Note: the PDK is modified. The flow below ran on ASAP7 with modified .lib files, in which the cells' delays, pin capacitances and power were randomly rescaled. The results are therefore not those of the original ASAP7. The other PDK files (.lef, .gds, wire RC) are unchanged.

--- src/rtl/instruction_fetch_unit_if.sv ---
// Fetch-side bus: redirect/stall control from later stages, instruction memory port and IF/ID outputs.
interface instruction_fetch_unit_if;
  logic        stall;
  logic        redirect;
  logic [31:0] redirect_target;
  logic [31:0] imem_address;
  logic [31:0] imem_data;
  logic        id_valid;
  logic [31:0] id_pc;
  logic [31:0] id_instr;
  logic        halted;
  logic        fetch_fault;

  modport master (
    input  stall, redirect, redirect_target, imem_data,
    output imem_address, id_valid, id_pc, id_instr, halted, fetch_fault
  );

  modport slave (
    output stall, redirect, redirect_target, imem_data,
    input  imem_address, id_valid, id_pc, id_instr, halted, fetch_fault
  );
endinterface

--- src/rtl/instruction_fetch_unit.sv ---
// PC generation and IF/ID register in front of a synchronous-read instruction memory.
// Handles stall, redirect flush, PC wrap, halt detection and bad-target fault.
module instruction_fetch_unit #(
  parameter int unsigned RESET_PC   = 0,
  parameter int unsigned DEPTH      = 10,
  parameter logic [31:0] HALT_INSTR = 32'hFFFF_FFFF
) (
  input logic                 clk,
  input logic                 rst,
  instruction_fetch_unit_if.master bus
);

  localparam int unsigned AW = 32;
  localparam logic [AW-1:0] PC_RST  = AW'(RESET_PC);
  localparam logic [AW-1:0] PC_LAST = AW'(DEPTH - 1);
  localparam logic [AW-1:0] PC_LIM  = AW'(DEPTH);

  localparam logic [1:0] S_BOOT   = 2'd0;
  localparam logic [1:0] S_RUN    = 2'd1;
  localparam logic [1:0] S_HALTED = 2'd2;

  logic [1:0]    state_q, state_d;
  logic [AW-1:0] pc_q, pc_d;
  logic          id_valid_q, id_valid_d;
  logic [AW-1:0] id_pc_q, id_pc_d;
  logic [31:0]   id_instr_q, id_instr_d;
  logic          fault_q, fault_d;

  // State register: sync reset clears everything, discarding in-flight words.
  always_ff @(posedge clk) begin
    if (rst) begin
      state_q    <= S_BOOT;
      pc_q       <= PC_RST;
      id_valid_q <= 1'b0;
      id_pc_q    <= '0;
      id_instr_q <= '0;
      fault_q    <= 1'b0;
    end else begin
      state_q    <= state_d;
      pc_q       <= pc_d;
      id_valid_q <= id_valid_d;
      id_pc_q    <= id_pc_d;
      id_instr_q <= id_instr_d;
      fault_q    <= fault_d;
    end
  end

  // Next-state, next-PC and IF/ID update; redirect outranks stall.
  always_comb begin
    state_d    = state_q;
    pc_d       = pc_q;
    id_valid_d = id_valid_q;
    id_pc_d    = id_pc_q;
    id_instr_d = id_instr_q;
    fault_d    = fault_q;
    case (state_q)
      S_BOOT: begin
        // Memory output is still the reset zero; wait one cycle for alignment.
        state_d = S_RUN;
      end
      S_RUN: begin
        if (bus.redirect) begin
          id_valid_d = 1'b0;
          if (bus.redirect_target < PC_LIM) begin
            pc_d = bus.redirect_target;
          end else begin
            fault_d = 1'b1;
            state_d = S_HALTED;
          end
        end else if (!bus.stall) begin
          id_valid_d = 1'b1;
          id_pc_d    = pc_q;
          id_instr_d = bus.imem_data;
          pc_d       = (pc_q == PC_LAST) ? '0 : pc_q + AW'(1);
          if (bus.imem_data == HALT_INSTR) begin
            state_d = S_HALTED;
          end
        end
      end
      S_HALTED: begin
        // A stalled decode keeps seeing the HALT word.
        if (!bus.stall) begin
          id_valid_d = 1'b0;
        end
      end
      default: begin
        state_d = S_BOOT;
      end
    endcase
  end

  assign bus.imem_address = rst ? PC_RST : pc_d;
  assign bus.id_valid     = id_valid_q;
  assign bus.id_pc        = id_pc_q;
  assign bus.id_instr     = id_instr_q;
  assign bus.halted       = (state_q == S_HALTED);
  assign bus.fetch_fault  = fault_q;

endmodule

--- src/flat_wrapper.sv ---
// flat-port wrapper written by rule: the top's interface ports become plain ports
module instruction_fetch_unit_flat 
#(
  parameter int unsigned RESET_PC   = 0,
  parameter int unsigned DEPTH      = 10,
  parameter logic [31:0] HALT_INSTR = 32'hFFFF_FFFF
)
  (clk, rst, bus_stall, bus_redirect, bus_redirect_target, bus_imem_data, bus_imem_address, bus_id_valid, bus_id_pc, bus_id_instr, bus_halted, bus_fetch_fault);
  instruction_fetch_unit_if bus_i ();
  input logic clk;
  input logic rst;
  input wire logic [$bits(bus_i.stall)-1:0] bus_stall;
  input wire logic [$bits(bus_i.redirect)-1:0] bus_redirect;
  input wire logic [$bits(bus_i.redirect_target)-1:0] bus_redirect_target;
  input wire logic [$bits(bus_i.imem_data)-1:0] bus_imem_data;
  output wire logic [$bits(bus_i.imem_address)-1:0] bus_imem_address;
  output wire logic [$bits(bus_i.id_valid)-1:0] bus_id_valid;
  output wire logic [$bits(bus_i.id_pc)-1:0] bus_id_pc;
  output wire logic [$bits(bus_i.id_instr)-1:0] bus_id_instr;
  output wire logic [$bits(bus_i.halted)-1:0] bus_halted;
  output wire logic [$bits(bus_i.fetch_fault)-1:0] bus_fetch_fault;
  assign bus_i.stall = bus_stall;
  assign bus_i.redirect = bus_redirect;
  assign bus_i.redirect_target = bus_redirect_target;
  assign bus_i.imem_data = bus_imem_data;
  assign bus_imem_address = bus_i.imem_address;
  assign bus_id_valid = bus_i.id_valid;
  assign bus_id_pc = bus_i.id_pc;
  assign bus_id_instr = bus_i.id_instr;
  assign bus_halted = bus_i.halted;
  assign bus_fetch_fault = bus_i.fetch_fault;
  instruction_fetch_unit #(.RESET_PC(RESET_PC), .DEPTH(DEPTH), .HALT_INSTR(HALT_INSTR)) u_core (.clk(clk), .rst(rst), .bus(bus_i));
endmodule
--- config.mk ---
export PLATFORM = asap7
export DESIGN_NAME = instruction_fetch_unit_flat
export DESIGN_NICKNAME = d
export VERILOG_FILES = /design/src/rtl/instruction_fetch_unit_if.sv /design/src/rtl/instruction_fetch_unit.sv /design/src/flat_wrapper.sv
export SDC_FILE = /design/constraint.sdc
export NUM_CORES = 1
export LEC_CHECK = 0
export BC_NLDM_LIB_FILES = /design/modified/asap7sc7p5t_AO_RVT_FF_nldm_211120.lib /design/modified/asap7sc7p5t_INVBUF_RVT_FF_nldm_220122.lib /design/modified/asap7sc7p5t_OA_RVT_FF_nldm_211120.lib /design/modified/asap7sc7p5t_SIMPLE_RVT_FF_nldm_211120.lib /design/modified/asap7sc7p5t_SEQ_RVT_FF_nldm_220123.lib
export BUFFER_PORTS_ARGS = -buffer_cell BUFx2_ASAP7_75t_R
export CORE_MARGIN = 1.5
export CORE_UTILIZATION = 45
export CORNER = BC
export CTS_CLUSTER_SIZE = 24
export DETAILED_ROUTE_END_ITERATION = 8
export PLACE_DENSITY = 0.77
export REMOVE_ABC_BUFFERS = 1
export SLEW_MARGIN = 25
export SYNTH_ARGS = -nofsm -noshare
export SYNTH_HDL_FRONTEND = slang
export SYNTH_SLANG_ARGS = --single-unit
--- constraint.sdc ---
# times in ps, capacitances in fF
create_clock -name clk -period 270 [get_ports clk]
set_clock_uncertainty 15 [all_clocks]
set_input_delay 27 -clock clk [delete_from_list [all_inputs] [get_ports clk]]
set_output_delay 27 -clock clk [all_outputs]
set_load 5 [all_outputs]
--- asap7_excerpts/config.mk ---
# From asap7/config.mk (excerpt)
# A value set with ?= is a default, which the design's own settings replace.
export DONT_USE_CELLS          = *x1p*_ASAP7* *xp*_ASAP7*
export DONT_USE_CELLS          += SDF* ICG*
export IO_PLACER_H             ?= M4
export IO_PLACER_V             ?= M5
export MIN_ROUTING_LAYER       ?= M2
export MIN_CLK_ROUTING_LAYER   ?= M4
export MAX_ROUTING_LAYER       ?= M7
--- asap7_excerpts/tech.lef ---
# From asap7/lef/asap7_tech_1x_201209.lef (excerpt)
LAYER M1
  TYPE ROUTING ;
  DIRECTION VERTICAL ;
  PITCH 0.036 ;
  WIDTH 0.018 ;
END M1
LAYER M2
  TYPE ROUTING ;
  DIRECTION HORIZONTAL ;
  WIDTH 0.018 ;
  PITCH 0.045 0.036 ;
END M2
LAYER M3
  TYPE ROUTING ;
  DIRECTION VERTICAL ;
  PITCH 0.036 ;
  WIDTH 0.018 ;
END M3
LAYER M4
  TYPE ROUTING ;
  DIRECTION HORIZONTAL ;
  PITCH 0.048 ;
  WIDTH 0.024 ;
END M4
LAYER M5
  TYPE ROUTING ;
  DIRECTION VERTICAL ;
  PITCH 0.048 ;
  WIDTH 0.024 ;
END M5
LAYER M6
  TYPE ROUTING ;
  DIRECTION HORIZONTAL ;
  PITCH 0.064 ;
  WIDTH 0.032 ;
END M6
LAYER M7
  TYPE ROUTING ;
  DIRECTION VERTICAL ;
  PITCH 0.064 ;
  WIDTH 0.032 ;
  TYPE ROUTING ;
  DIRECTION VERTICAL ;
END M7
# From asap7/lef/asap7sc7p5t_28_R_1x_220121a.lef (excerpt)
SITE asap7sc7p5t
  CLASS CORE ;
  SIZE 0.054 BY 0.270 ;
END asap7sc7p5t
--- asap7_excerpts/setRC.tcl ---
# From asap7/setRC.tcl (excerpt)
# kohm/um and fF/um, for estimates until the routed wires are extracted.
set_layer_rc -layer M2 -resistance 4.62311E-02 -capacitance 1.84542E-01
set_layer_rc -layer M3 -resistance 3.63251E-02 -capacitance 1.53955E-01
set_layer_rc -layer M4 -resistance 2.03083E-02 -capacitance 1.89434E-01
set_layer_rc -layer M5 -resistance 1.93005E-02 -capacitance 1.71593E-01
set_layer_rc -layer M6 -resistance 1.18619E-02 -capacitance 1.76146E-01
set_layer_rc -layer M7 -resistance 1.25311E-02 -capacitance 1.47030E-01
set_wire_rc -signal -resistance 3.23151E-02 -capacitance 1.73323E-01
set_wire_rc -clock -resistance 5.13971E-02 -capacitance 1.44549E-01
--- asap7_excerpts/modified/cells.lib ---
/* modified .lib: these are not the original PDK's values */
/* Excerpt of the modified library that the flow read. Cells: for some kinds of gate, the type with
   the most instances after synthesis. It also covers part of the worst setup path after layout.
   Delay tables are given for some arcs of that path, cut to the rows and columns near its slews and
   loads. The other tables are samples, cut to their first index points. Units and nominal
   conditions, the same in each file, are given once. Everything else is left out. */
/* /design/modified/asap7sc7p5t_AO_RVT_FF_nldm_211120.lib (modified) */
library (asap7sc7p5t_AO_RVT_FF_nldm_211120) {
  delay_model : table_lookup;
  capacitive_load_unit (1,ff);
  leakage_power_unit : "1pW";
  time_unit : "1ps";
  voltage_unit : "1V";
  nom_voltage : 0.77;
  lu_table_template (delay_template_7x7_x1) {
    variable_1 : input_net_transition;
    variable_2 : total_output_net_capacitance;
  }
  cell (AOI211x1_ASAP7_75t_R) {
    area : 0.17496;
    pin (Y) {
      direction : output;
      function : "(!A1 * !B * !C) + (!A2 * !B * !C)";
      timing () {
        related_pin : "A1";
        timing_sense : negative_unate;
        timing_type : combinational;
        cell_fall (delay_template_7x7_x1) {
          index_1 ("5, 10, 20");
          index_2 ("2.88, 5.76, 11.52");
          values ( \
            "13.2488, 20.92, 36.1194", \
            "13.893, 21.5279, 36.7538", \
            "15.1668, 22.8582, 38.1115" \
          );
        }
      }
    }
    pin (A1) {
      direction : input;
      capacitance : 0.723458;
    }
    pin (A2) {
      direction : input;
      capacitance : 0.78763;
    }
    pin (B) {
      direction : input;
      capacitance : 0.770308;
    }
    pin (C) {
      direction : input;
      capacitance : 0.837147;
    }
  }
  cell (AOI21x1_ASAP7_75t_R) {
    area : 0.11664;
    leakage_power () {
      value : 49.2835;
    }
    pin (Y) {
      direction : output;
      function : "(!A1 * !B) + (!A2 * !B)";
    }
    pin (A1) {
      direction : input;
      capacitance : 0.979434;
    }
    pin (A2) {
      direction : input;
      capacitance : 0.860918;
    }
    pin (B) {
      direction : input;
      capacitance : 0.98088;
    }
  }
}
/* /design/modified/asap7sc7p5t_INVBUF_RVT_FF_nldm_220122.lib (modified) */
library (asap7sc7p5t_INVBUF_RVT_FF_nldm_211120) {
  lu_table_template (delay_template_7x7_x1) {
    variable_1 : input_net_transition;
    variable_2 : total_output_net_capacitance;
  }
  cell (BUFx2_ASAP7_75t_R) {
    area : 0.0729;
    leakage_power () {
      value : 49.5778;
    }
    pin (Y) {
      direction : output;
      function : "A";
      timing () {
        related_pin : "A";
        timing_sense : positive_unate;
        timing_type : combinational;
        cell_fall (delay_template_7x7_x1) {
          index_1 ("5, 10");
          index_2 ("2.88, 5.76");
          values ( \
            "9.51935, 11.8468", \
            "10.5195, 12.8291" \
          );
        }
      }
    }
    pin (A) {
      direction : input;
      capacitance : 0.484715;
    }
  }
  cell (INVx1_ASAP7_75t_R) {
    area : 0.04374;
    leakage_power () {
      value : 20.222;
    }
    pin (Y) {
      direction : output;
      function : "!A";
      timing () {
        related_pin : "A";
        timing_sense : negative_unate;
        timing_type : combinational;
        cell_rise (delay_template_7x7_x1) {
          index_1 ("5, 10, 20");
          index_2 ("0.72, 1.44");
          values ( \
            "4.06697, 5.61338", \
            "5.22433, 6.9302", \
            "6.86221, 9.12813" \
          );
        }
      }
    }
    pin (A) {
      direction : input;
      capacitance : 0.540136;
    }
  }
}
/* /design/modified/asap7sc7p5t_OA_RVT_FF_nldm_211120.lib (modified) */
library (asap7sc7p5t_OA_RVT_FF_nldm_211120) {
  lu_table_template (delay_template_7x7_x1) {
    variable_1 : input_net_transition;
    variable_2 : total_output_net_capacitance;
  }
  power_lut_template (power_template_7x7_x1) {
    variable_1 : input_transition_time;
    variable_2 : total_output_net_capacitance;
  }
  cell (OA211x2_ASAP7_75t_R) {
    area : 0.11664;
    leakage_power () {
      value : 86.7973;
    }
    pin (Y) {
      direction : output;
      function : "(A1 * B * C) + (A2 * B * C)";
      timing () {
        related_pin : "A1";
        timing_sense : positive_unate;
        timing_type : combinational;
        cell_rise (delay_template_7x7_x1) {
          index_1 ("5, 10");
          index_2 ("1.44, 2.88");
          values ( \
            "13.3577, 15.348", \
            "14.3373, 16.2616" \
          );
        }
      }
      internal_power () {
        related_pin : "C";
        when : "(!A1 * A2 * B)";
        rise_power (power_template_7x7_x1) {
          index_1 ("5, 10");
          index_2 ("1.44, 2.88, 5.76");
          values ( \
            "0.210428, 0.215929, 0.224396", \
            "0.208476, 0.213791, 0.222331" \
          );
        }
      }
    }
    pin (A1) {
      direction : input;
      capacitance : 0.551989;
    }
    pin (A2) {
      direction : input;
      capacitance : 0.581827;
    }
    pin (B) {
      direction : input;
      capacitance : 0.445757;
    }
    pin (C) {
      direction : input;
      capacitance : 0.456206;
    }
  }
}
/* /design/modified/asap7sc7p5t_SIMPLE_RVT_FF_nldm_211120.lib (modified) */
library (asap7sc7p5t_SIMPLE_RVT_FF_nldm_250407) {
  lu_table_template (delay_template_7x7) {
    variable_1 : input_net_transition;
    variable_2 : total_output_net_capacitance;
  }
  power_lut_template (power_template_7x7) {
    variable_1 : input_transition_time;
    variable_2 : total_output_net_capacitance;
  }
  cell (AND3x1_ASAP7_75t_R) {
    area : 0.08748;
    cell_leakage_power : 29.6619;
    leakage_power () {
      value : 29.6619;
    }
    pin (Y) {
      direction : output;
      function : "(A * B * C)";
    }
    pin (A) {
      direction : input;
      capacitance : 0.529191;
    }
    pin (B) {
      direction : input;
      capacitance : 0.496082;
    }
    pin (C) {
      direction : input;
      capacitance : 0.522788;
    }
  }
  cell (AND4x1_ASAP7_75t_R) {
    area : 0.10206;
    pin (Y) {
      direction : output;
      function : "(A * B * C * D)";
      timing () {
        related_pin : "B";
        timing_sense : positive_unate;
        timing_type : combinational;
        cell_rise (delay_template_7x7) {
          index_1 ("5, 10");
          index_2 ("1.44, 2.88");
          values ( \
            "16.2598, 19.6442", \
            "16.8938, 20.2761" \
          );
        }
      }
    }
    pin (A) {
      direction : input;
      capacitance : 0.532648;
    }
    pin (B) {
      direction : input;
      capacitance : 0.497226;
    }
    pin (C) {
      direction : input;
      capacitance : 0.49581;
    }
    pin (D) {
      direction : input;
      capacitance : 0.510345;
    }
  }
  cell (AND5x1_ASAP7_75t_R) {
    area : 0.11664;
    pin (Y) {
      direction : output;
      function : "(A * B * C * D * E)";
      timing () {
        related_pin : "E";
        timing_sense : positive_unate;
        timing_type : combinational;
        cell_rise (delay_template_7x7) {
          index_1 ("5, 10, 20");
          index_2 ("5.76, 11.52, 23.04");
          values ( \
            "30.2805, 41.4196, 62.7507", \
            "30.728, 41.8662, 63.2023", \
            "31.4365, 42.5741, 63.9138" \
          );
        }
      }
    }
    pin (A) {
      direction : input;
      capacitance : 0.458283;
    }
    pin (B) {
      direction : input;
      capacitance : 0.422042;
    }
    pin (C) {
      direction : input;
      capacitance : 0.420897;
    }
    pin (D) {
      direction : input;
      capacitance : 0.420636;
    }
    pin (E) {
      direction : input;
      capacitance : 0.453928;
    }
  }
  cell (NAND2x1_ASAP7_75t_R) {
    area : 0.08748;
    cell_leakage_power : 61.3392;
    leakage_power () {
      value : 61.3392;
    }
    pin (Y) {
      direction : output;
      function : "(!A) + (!B)";
      timing () {
        related_pin : "A";
        timing_sense : negative_unate;
        timing_type : combinational;
        cell_rise (delay_template_7x7) {
          index_1 ("5, 10, 20");
          index_2 ("0.72, 1.44, 2.88");
          values ( \
            "6.04885, 7.61062, 10.6465", \
            "7.3273, 8.8984, 11.9549", \
            "9.58955, 11.4589, 14.6359" \
          );
        }
      }
      internal_power () {
        related_pin : "B";
        rise_power (power_template_7x7) {
          index_1 ("5, 10");
          index_2 ("0.72, 1.44, 2.88");
          values ( \
            "0.235683, 0.257677, 0.277802", \
            "0.214957, 0.234039, 0.256235" \
          );
        }
      }
    }
    pin (A) {
      direction : input;
      capacitance : 1.13293;
    }
    pin (B) {
      direction : input;
      capacitance : 1.13458;
    }
  }
  cell (NOR2x1_ASAP7_75t_R) {
    area : 0.08748;
    cell_leakage_power : 25.2301;
    leakage_power () {
      value : 25.2301;
    }
    pin (Y) {
      direction : output;
      function : "(!A * !B)";
      timing () {
        related_pin : "A";
        timing_sense : negative_unate;
        timing_type : combinational;
        cell_rise (delay_template_7x7) {
          index_1 ("5, 10, 20");
          index_2 ("0.72, 1.44, 2.88");
          values ( \
            "3.50086, 4.47556, 6.38194", \
            "4.12969, 5.1355, 7.05141", \
            "4.93982, 6.13902, 8.26792" \
          );
        }
      }
    }
    pin (A) {
      direction : input;
      capacitance : 1.22017;
    }
    pin (B) {
      direction : input;
      capacitance : 1.23669;
    }
  }
  cell (OR3x1_ASAP7_75t_R) {
    area : 0.08748;
    cell_leakage_power : 43.684;
    leakage_power () {
      value : 43.684;
    }
    pin (Y) {
      direction : output;
      function : "(A) + (B) + (C)";
      timing () {
        related_pin : "A";
        timing_sense : positive_unate;
        timing_type : combinational;
        cell_rise (delay_template_7x7) {
          index_1 ("5, 10, 20");
          index_2 ("0.72, 1.44, 2.88");
          values ( \
            "6.49059, 7.84297, 10.3778", \
            "7.40493, 8.75901, 11.2987", \
            "8.65384, 10.0274, 12.6019" \
          );
        }
      }
    }
    pin (A) {
      direction : input;
      capacitance : 0.522956;
    }
    pin (B) {
      direction : input;
      capacitance : 0.49055;
    }
    pin (C) {
      direction : input;
      capacitance : 0.517014;
    }
  }
  cell (XNOR2x2_ASAP7_75t_R) {
    area : 0.16038;
    cell_leakage_power : 108.055;
    leakage_power () {
      value : 108.055;
    }
    pin (Y) {
      direction : output;
      function : "(A * B) + (!A * !B)";
      timing () {
        related_pin : "A";
        timing_sense : non_unate;
        timing_type : combinational;
        cell_rise (delay_template_7x7) {
          index_1 ("5, 10, 20");
          index_2 ("1.44, 2.88, 5.76");
          values ( \
            "17.0029, 18.8622, 22.2003", \
            "17.9504, 19.8141, 23.1488", \
            "19.6086, 21.4699, 24.8132" \
          );
        }
      }
    }
    pin (A) {
      direction : input;
      capacitance : 1.07142;
    }
    pin (B) {
      direction : input;
      capacitance : 1.0042;
    }
  }
}
/* /design/modified/asap7sc7p5t_SEQ_RVT_FF_nldm_220123.lib (modified) */
library (asap7sc7p5t_SEQ_RVT_FF_nldm_220123) {
  lu_table_template (delay_template_7x7) {
    variable_1 : input_net_transition;
    variable_2 : total_output_net_capacitance;
  }
  power_lut_template (passive_power_template_7x1) {
    variable_1 : input_transition_time;
  }
  cell (DFFHQNx1_ASAP7_75t_R) {
    area : 0.2916;
    leakage_power () {
      value : 88.9118;
    }
    pin (QN) {
      direction : output;
      function : "IQN";
      timing () {
        related_pin : "CLK";
        timing_sense : non_unate;
        timing_type : rising_edge;
        cell_rise (delay_template_7x7) {
          index_1 ("10, 20, 40");
          index_2 ("5.76, 11.52");
          values ( \
            "37.7786, 49.1183", \
            "39.61, 50.9395", \
            "42.2434, 53.5727" \
          );
        }
      }
    }
    pin (CLK) {
      direction : input;
      capacitance : 0.579431;
      internal_power () {
        when : "(!D * !QN)";
        fall_power (passive_power_template_7x1) {
          index_1 ("5, 10, 20");
          values ( \
            "0.518256, 0.514073, 0.510349" \
          );
        }
      }
    }
    pin (D) {
      direction : input;
      capacitance : 0.689698;
    }
    ff (IQN,IQNN) {
      clocked_on : "CLK";
      next_state : "!D";
    }
  }
}
The following results are with the modified .lib, not the original.
Word level (Yosys, flattened, before mapping). Cells that the tools add are included.

Register bits after elaboration: 100. Input bits: 68. Logic and storage cells: 41.

$add $sub $neg: 1. Order comparisons: 1. Equality and inequality tests: 8. Mux-type cells: 15. Bitwise gates (word level): 4. Reductions and logical operators: 6.

Operator list (number): two-way mux 32 bit (6); adder 32 x 1 -> 32 bit (second input constant) (1); == test 32 bit (second input constant) (1); == test 32 x 4 -> 1 bit (second input constant) (1); < comparator 32 x 4 -> 1 bit (second input constant) (1); AND reduction 3 bit (3); two-way mux 2 bit (4); inequality test 3 bit (second input constant) (2); case mux 2 bit (3 select lines) (1); inverter 1 bit (4); AND reduction 4 bit (1); two-way mux 1 bit (3); inequality test 3 x 2 -> 1 bit (second input constant) (1); == test 2 x 1 -> 1 bit (second input constant) (1); == test 2 bit (second input constant) (1); zero test 2 bit (1); inequality test 2 bit (second input constant) (1); case mux 1 bit (2 select lines) (1); nonzero test 2 bit (1).

Longest topological paths before layout.
Word-level depth: 6. Depth in mapped cells: 8.

Worst setup path before layout. OpenSTA, ideal clock, no wires.

Path kind: input -> output. From: in bus_stall. To: out bus_imem_address[25]. Arrival: 148.8 ps. Setup slack: 79.2 ps. Stages on the path: 8. Path buffers: 2. Cells stage by stage: BUFx3 OR5x1 BUFx2 OR4x1 OR2x2 OA21x2 OR4x1 NAND2x1.

Longest elaborated chain between the ends: 4.

Ends and longest elaborated chain: start: declaration (RTL line flat_wrapper.sv:12) `input wire logic [$bits(bus_i.stall)-1:0] bus_stall;`; two-way mux 32 bit (RTL line instruction_fetch_unit.sv:70) `end else if (!bus.stall) begin`; two-way mux 32 bit (RTL line instruction_fetch_unit.sv:62) `if (bus.redirect) begin`; two-way mux 32 bit (RTL line instruction_fetch_unit.sv:56) `case (state_q)`; two-way mux 32 bit (RTL line instruction_fetch_unit.sv:92) `assign bus.imem_address = rst ? PC_RST : pc_d;`; end: declaration (RTL line flat_wrapper.sv:16) `output wire logic [$bits(bus_i.imem_address)-1:0] bus_imem_address;`.

Every way passes these cells.

Worst setup path in the final report.
From: reg u_core.pc_q[17]. To: out bus_imem_address[3].

Longest elaborated chain between the ends: 6.

Ends and longest elaborated chain: start: declaration (RTL line instruction_fetch_unit.sv:23) `logic [AW-1:0] pc_q, pc_d;`; start signal: assignment (RTL line instruction_fetch_unit.sv:40) `pc_q <= pc_d;`; == test 32 x 4 -> 1 bit (RTL line instruction_fetch_unit.sv:74) `pc_d = (pc_q == PC_LAST) ? '0 : pc_q + AW'(1);`; two-way mux 32 bit (RTL line instruction_fetch_unit.sv:74); two-way mux 32 bit (RTL line instruction_fetch_unit.sv:70); two-way mux 32 bit (RTL line instruction_fetch_unit.sv:62); two-way mux 32 bit (RTL line instruction_fetch_unit.sv:56); two-way mux 32 bit (RTL line instruction_fetch_unit.sv:92).

Every way passes these cells.

Use of the excerpt's cells after synthesis.
Instances and area: DFFHQNx1 (number 100, area 29.160 um^2); INVx1 (number 92, area 4.024 um^2); NAND2x1 (number 81, area 7.086 um^2); OA211x2 (number 67, area 7.815 um^2); BUFx2 (number 39, area 2.843 um^2); OR3x1 (number 27, area 2.362 um^2); AOI21x1 (number 17, area 1.983 um^2); NOR2x1 (number 17, area 1.487 um^2); AND3x1 (number 12, area 1.050 um^2); AND4x1 (number 11, area 1.123 um^2); AND5x1 (number 8, area 0.933 um^2); AOI211x1 (number 3, area 0.525 um^2); XNOR2x2 (number 1, area 0.160 um^2); types not in the excerpt (18) (number 108, area 11.810 um^2); total (number 583, area 72.361 um^2).

Worst setup path after layout, arc by arc. With extracted wires. A load is pins plus wire; the timer also models wire resistance, so a delay can differ from the table's value at that load.

Path kind: register -> output. Clock arrival at the launching flip-flop: 29.2 ps.

Arcs: DFFHQNx1 (pins CLK to QN, edges rise to rise, input wire delay 0.0 ps, input transition 14.5 ps, fanout 9, load 6.87 fF, cell delay 40.5 ps); AND4x1 (pins D to Y, edges rise to rise, input wire delay 0.9 ps, input transition 35.4 ps, fanout 1, load 0.88 fF, cell delay 17.4 ps); AND5x1 (pins E to Y, edges rise to rise, input wire delay 0.1 ps, input transition 8.1 ps, fanout 1, load 0.78 fF, cell delay 20.9 ps); AND4x1 (pins B to Y, edges rise to rise, input wire delay 0.1 ps, input transition 8.8 ps, fanout 3, load 2.16 fF, cell delay 18.4 ps); AOI211x1 (pins A1 to Y, edges rise to fall, input wire delay 0.1 ps, input transition 13.5 ps, fanout 10, load 7.75 fF, cell delay 26.8 ps); AO33x2 (pins B2 to Y, edges fall to fall, input wire delay 0.5 ps, input transition 53.1 ps, fanout 1, load 0.60 fF, cell delay 26.8 ps); AO21x2 (pins B to Y, edges fall to fall, input wire delay 0.0 ps, input transition 6.2 ps, fanout 2, load 1.37 fF, cell delay 12.1 ps); BUFx2 (pins A to Y, edges fall to fall, input wire delay 0.1 ps, input transition 5.3 ps, fanout 1, load 5.67 fF, cell delay 11.3 ps).

Arrival: 206.3 ps. Data required time: 228.0 ps. Setup slack: 21.7 ps.

The following results are with the modified .lib, not the original.
==> summary.txt <==
Clock network
  • CTS tree: built
  • Clk slew on worst S/H paths: 16 ps
  • Cell at the root of the clock tree: BUFx4_ASAP7_75t_R
  • Number of CTS-inserted buffers: 9
  • Clock Latency Late Sink: 30 ps
  • Maximum clock path buffer count: 2
  • Number of resized instances in the post-cts repair step: 0
  • H-Tree Level Count: 3
  • Clock sink count: 100

Yosys
  • Synthesized area divided by synthesized cell count: 0.124 µm²
  • Post-synthesis cell count: 583
  • Ys async rst share: 0
  • Proportion of synthesized chip area in sequential cells: 0.403
  • Flip-flop cell with the highest count after synthesis: DFFHQNx1_ASAP7_75t_R
  • Unique cell type count in the Yosys netlist: 31
  • Number of synthesized register bits: 100
  • Total of warnings raised by yosys: 1
  • Post-synthesis instance area: 72.4 µm²

Timing
  • Maximum achievable frequency: 4030 MHz
  • Post-route worst setup slack: ~22 ps
  • RSZ-0062 raised after global routing: no
  • Worst hold margin: 0.539 ps
  • Transition time of the tightest slew-check pin: between 200 and 250 ps
  • Final setup viols: 0
  • Number of hold violations in the final report: 0
  • Share of the clock period used by the worst path: 0.920
  • Max-slew violation count: 0
  • Normalized max-slew margin: 0.237
  • Final critical path time including I/O delays and setup: 248 ps

Routing
  • Routed vias/inst: 7.11
  • Via Count: 6,086
  • DRT antenna net count: 0
  • DRT Wirelength: between 1500 and 2000 µm
  • Drt wl/cell: 2.15 µm
  • 1st-iter DRT viols: 140
  • DRC violations left: 0
  • Length of the first detailed-routing pass in iterations: 4

Status
  • Run status: finished clean

Setup path
  • Crit path launch type: flop
  • Arrival time of the worst setup path: slightly above 200 ps
  • Required time of the critical path: 228 ps
  • Setup crit end kind: primary output
  • Maximum fanout count along the critical path: 10
  • Worst reg-to-reg setup slack: 37 ps
  • Startpoint-to-endpoint class of the critical path: reg -> out

Finish
  • Nets: 827
  • Commonest non-fill, non-tap cell in the layout: BUFx2_ASAP7_75t_R
  • Share of cells above drive strength 1: 0.427
  • Area added between synthesis and finish: 24.3%
  • Most used cells in the layout excluding fill and tap cells: BUFx2_ASAP7_75t_R (203), DFFHQNx1_ASAP7_75t_R (100), INVx1_ASAP7_75t_R (92)
  • Number of diodes added for antenna fixing: 0

Power
  • Net Sw Power: 0.357 mW
  • Combinational cell fraction of total power: 0.206
  • Clock share of power: 0.384
  • Power share of the sequential group: 0.411
  • Leakage: 35.8 nW
  • Switching portion of total power: 0.331
  • Peak VDD IR: 4.55 mV
  • Cell-internal power: 0.722 mW
  • Power per cell area: 12,000 mW/mm²

Die
  • Initial core utilization: 0.461
  • DIE AREA: 246 µm²
  • Die width: between 15 and 20 µm
  • Number of ports placed on the die boundary: around 170
  • Cell row count: 46
  • Die boundary height: 15.7 µm
  • Floorplan core area: 157 µm²

Placed design
  • Count of input and output buffers: roughly 170
  • GPL Wtd Cong: 0.587
  • Post-detailed-placement half-perimeter wirelength: 1380 µm
  • Worst setup timing slack at the placement stage: 56.9 ps

Global routing
  • Vias in the first global route: 5,804
  • Total grt overflow: 0
  • Tot GR Track Use: 0.0892
  • Maximum number of pins on one net before global-route repair: 89
  • Wire length of the first global-routing pass: ~2800 µm

Min path
  • Worst min-delay path class: in -> reg

Job
  • Total of max-cap violations: 0
## worst paths after layout
check	cells past startpoint	startpoint	to
setup / recovery	7	u_core.pc_q[17]	bus_imem_address[3]
setup reg to reg	5	u_core.state_q[1]	u_core.bus.id_pc[30]
hold / removal	3	bus_imem_data[11]	u_core.bus.id_instr[11]
hold reg to reg	1	u_core.pc_q[15]	u_core.pc_q[15]
## through the flow
step	total power [mW]	cell area [µm²]	cells	utilization	setup TNS, ps
global placement	0.660	84.5	803	0.538	0
global route	1.11	90.0	856	0.573	0
finish	1.08	90.0	856	0.573	0
floorplan	0.599	69.2	541	-	-256
detailed placement	0.663	84.5	803	0.538	0
CTS	1.08	89.6	851	0.571	0
## final cells by class
cell class | instances | area [µm²]
Tap cell | 92 | 2.68
Timing Repair Buffer | 207 | 15.3
Clock inverter | 4 | 0.787
Inverter | 92 | 4.02
Clock buffer | 12 | 2.03
Sequential cell | 100 | 29.2
Multi-Input combinational cell | 349 | 36.0
Fill cell | 818 | 67.0
## cells by family (layout without fill, tap and decap cells)
kind of cell / after synthesis / in the layout / synth area share
buffers and inverters: 134 / 315 / 0.0993
and+or+nand+nor: 217 / 217 / 0.283
DFF: 100 / 100 / 0.403
AOI/OAI and AO/OA: 131 / 131 / 0.212
xor gates and xnor gates: 1 / 1 / 0.00222
## synthesized netlist by cell type (2+ instances only)
master | number | area, µm²
AOI211x1_ASAP7_75t_R | 3 | 0.525
BUFx3_ASAP7_75t_R | 2 | 0.175
OAI21x1_ASAP7_75t_R | 7 | 0.816
AO22x1_ASAP7_75t_R | 3 | 0.394
AND5x1_ASAP7_75t_R | 8 | 0.933
AO21x1_ASAP7_75t_R | 16 | 1.40
OAI22x1_ASAP7_75t_R | 5 | 0.729
AND3x1_ASAP7_75t_R | 12 | 1.05
BUFx2_ASAP7_75t_R | 39 | 2.84
OR3x1_ASAP7_75t_R | 27 | 2.36
OA21x2_ASAP7_75t_R | 8 | 0.816
AOI21x1_ASAP7_75t_R | 17 | 1.98
OR2x2_ASAP7_75t_R | 12 | 1.05
INVx1_ASAP7_75t_R | 92 | 4.02
OR4x1_ASAP7_75t_R | 20 | 2.04
NOR3x1_ASAP7_75t_R | 5 | 0.802
DFFHQNx1_ASAP7_75t_R | 100 | 29.2
NAND2x1_ASAP7_75t_R | 81 | 7.09
OA211x2_ASAP7_75t_R | 67 | 7.81
AND4x1_ASAP7_75t_R | 11 | 1.12
AND2x2_ASAP7_75t_R | 9 | 0.787
OR5x1_ASAP7_75t_R | 14 | 1.63
NOR2x1_ASAP7_75t_R | 17 | 1.49
## timing repair
item,in CTS,in global routing
setup buffers,0,0
hold buffers,32,5
hold endpoints to repair,32,5
endpoints found under the setup margin,0,0
## critical path, stage by stage (launching register included)
cell,delay [ps]
DFFHQNx1_ASAP7_75t_R,41
AND4x1_ASAP7_75t_R,17
AND5x1_ASAP7_75t_R,21
AND4x1_ASAP7_75t_R,18
AOI211x1_ASAP7_75t_R,27
AO33x2_ASAP7_75t_R,27
AO21x2_ASAP7_75t_R,12
BUFx2_ASAP7_75t_R,11
## per-layer routing
layer	global-route usage	vias to the layer above	wire, µm
M1	-	2359	-
M5	0.0413	2	123
M7	0	-	0
M6	0	0	0
M2	0.186	3135	656
M4	0.0283	131	194
M3	0.179	459	869
## power by group through the flow
stage / Sequential, mW / Clock [mW] / Combinational [mW]
2_1_floorplan: 0.454 / 0 / 0.145
3_3_place_gp: 0.456 / 0 / 0.204
3_5_place_dp: 0.456 / 0 / 0.206
4_1_cts: 0.443 / 0.415 / 0.217
5_1_grt: 0.444 / 0.431 / 0.231
6_report: 0.443 / 0.414 / 0.222
## state kept, by name, summed over array words and instances, names as in the netlist
name and flops:
u_core.bus.id_instr 32, u_core.bus.id_valid 1, u_core.state_q 2, u_core.bus.id_pc 32, u_core.pc_q 32, u_core.bus.fetch_fault 1
Note: power is estimated with default switching activity, not from simulation.
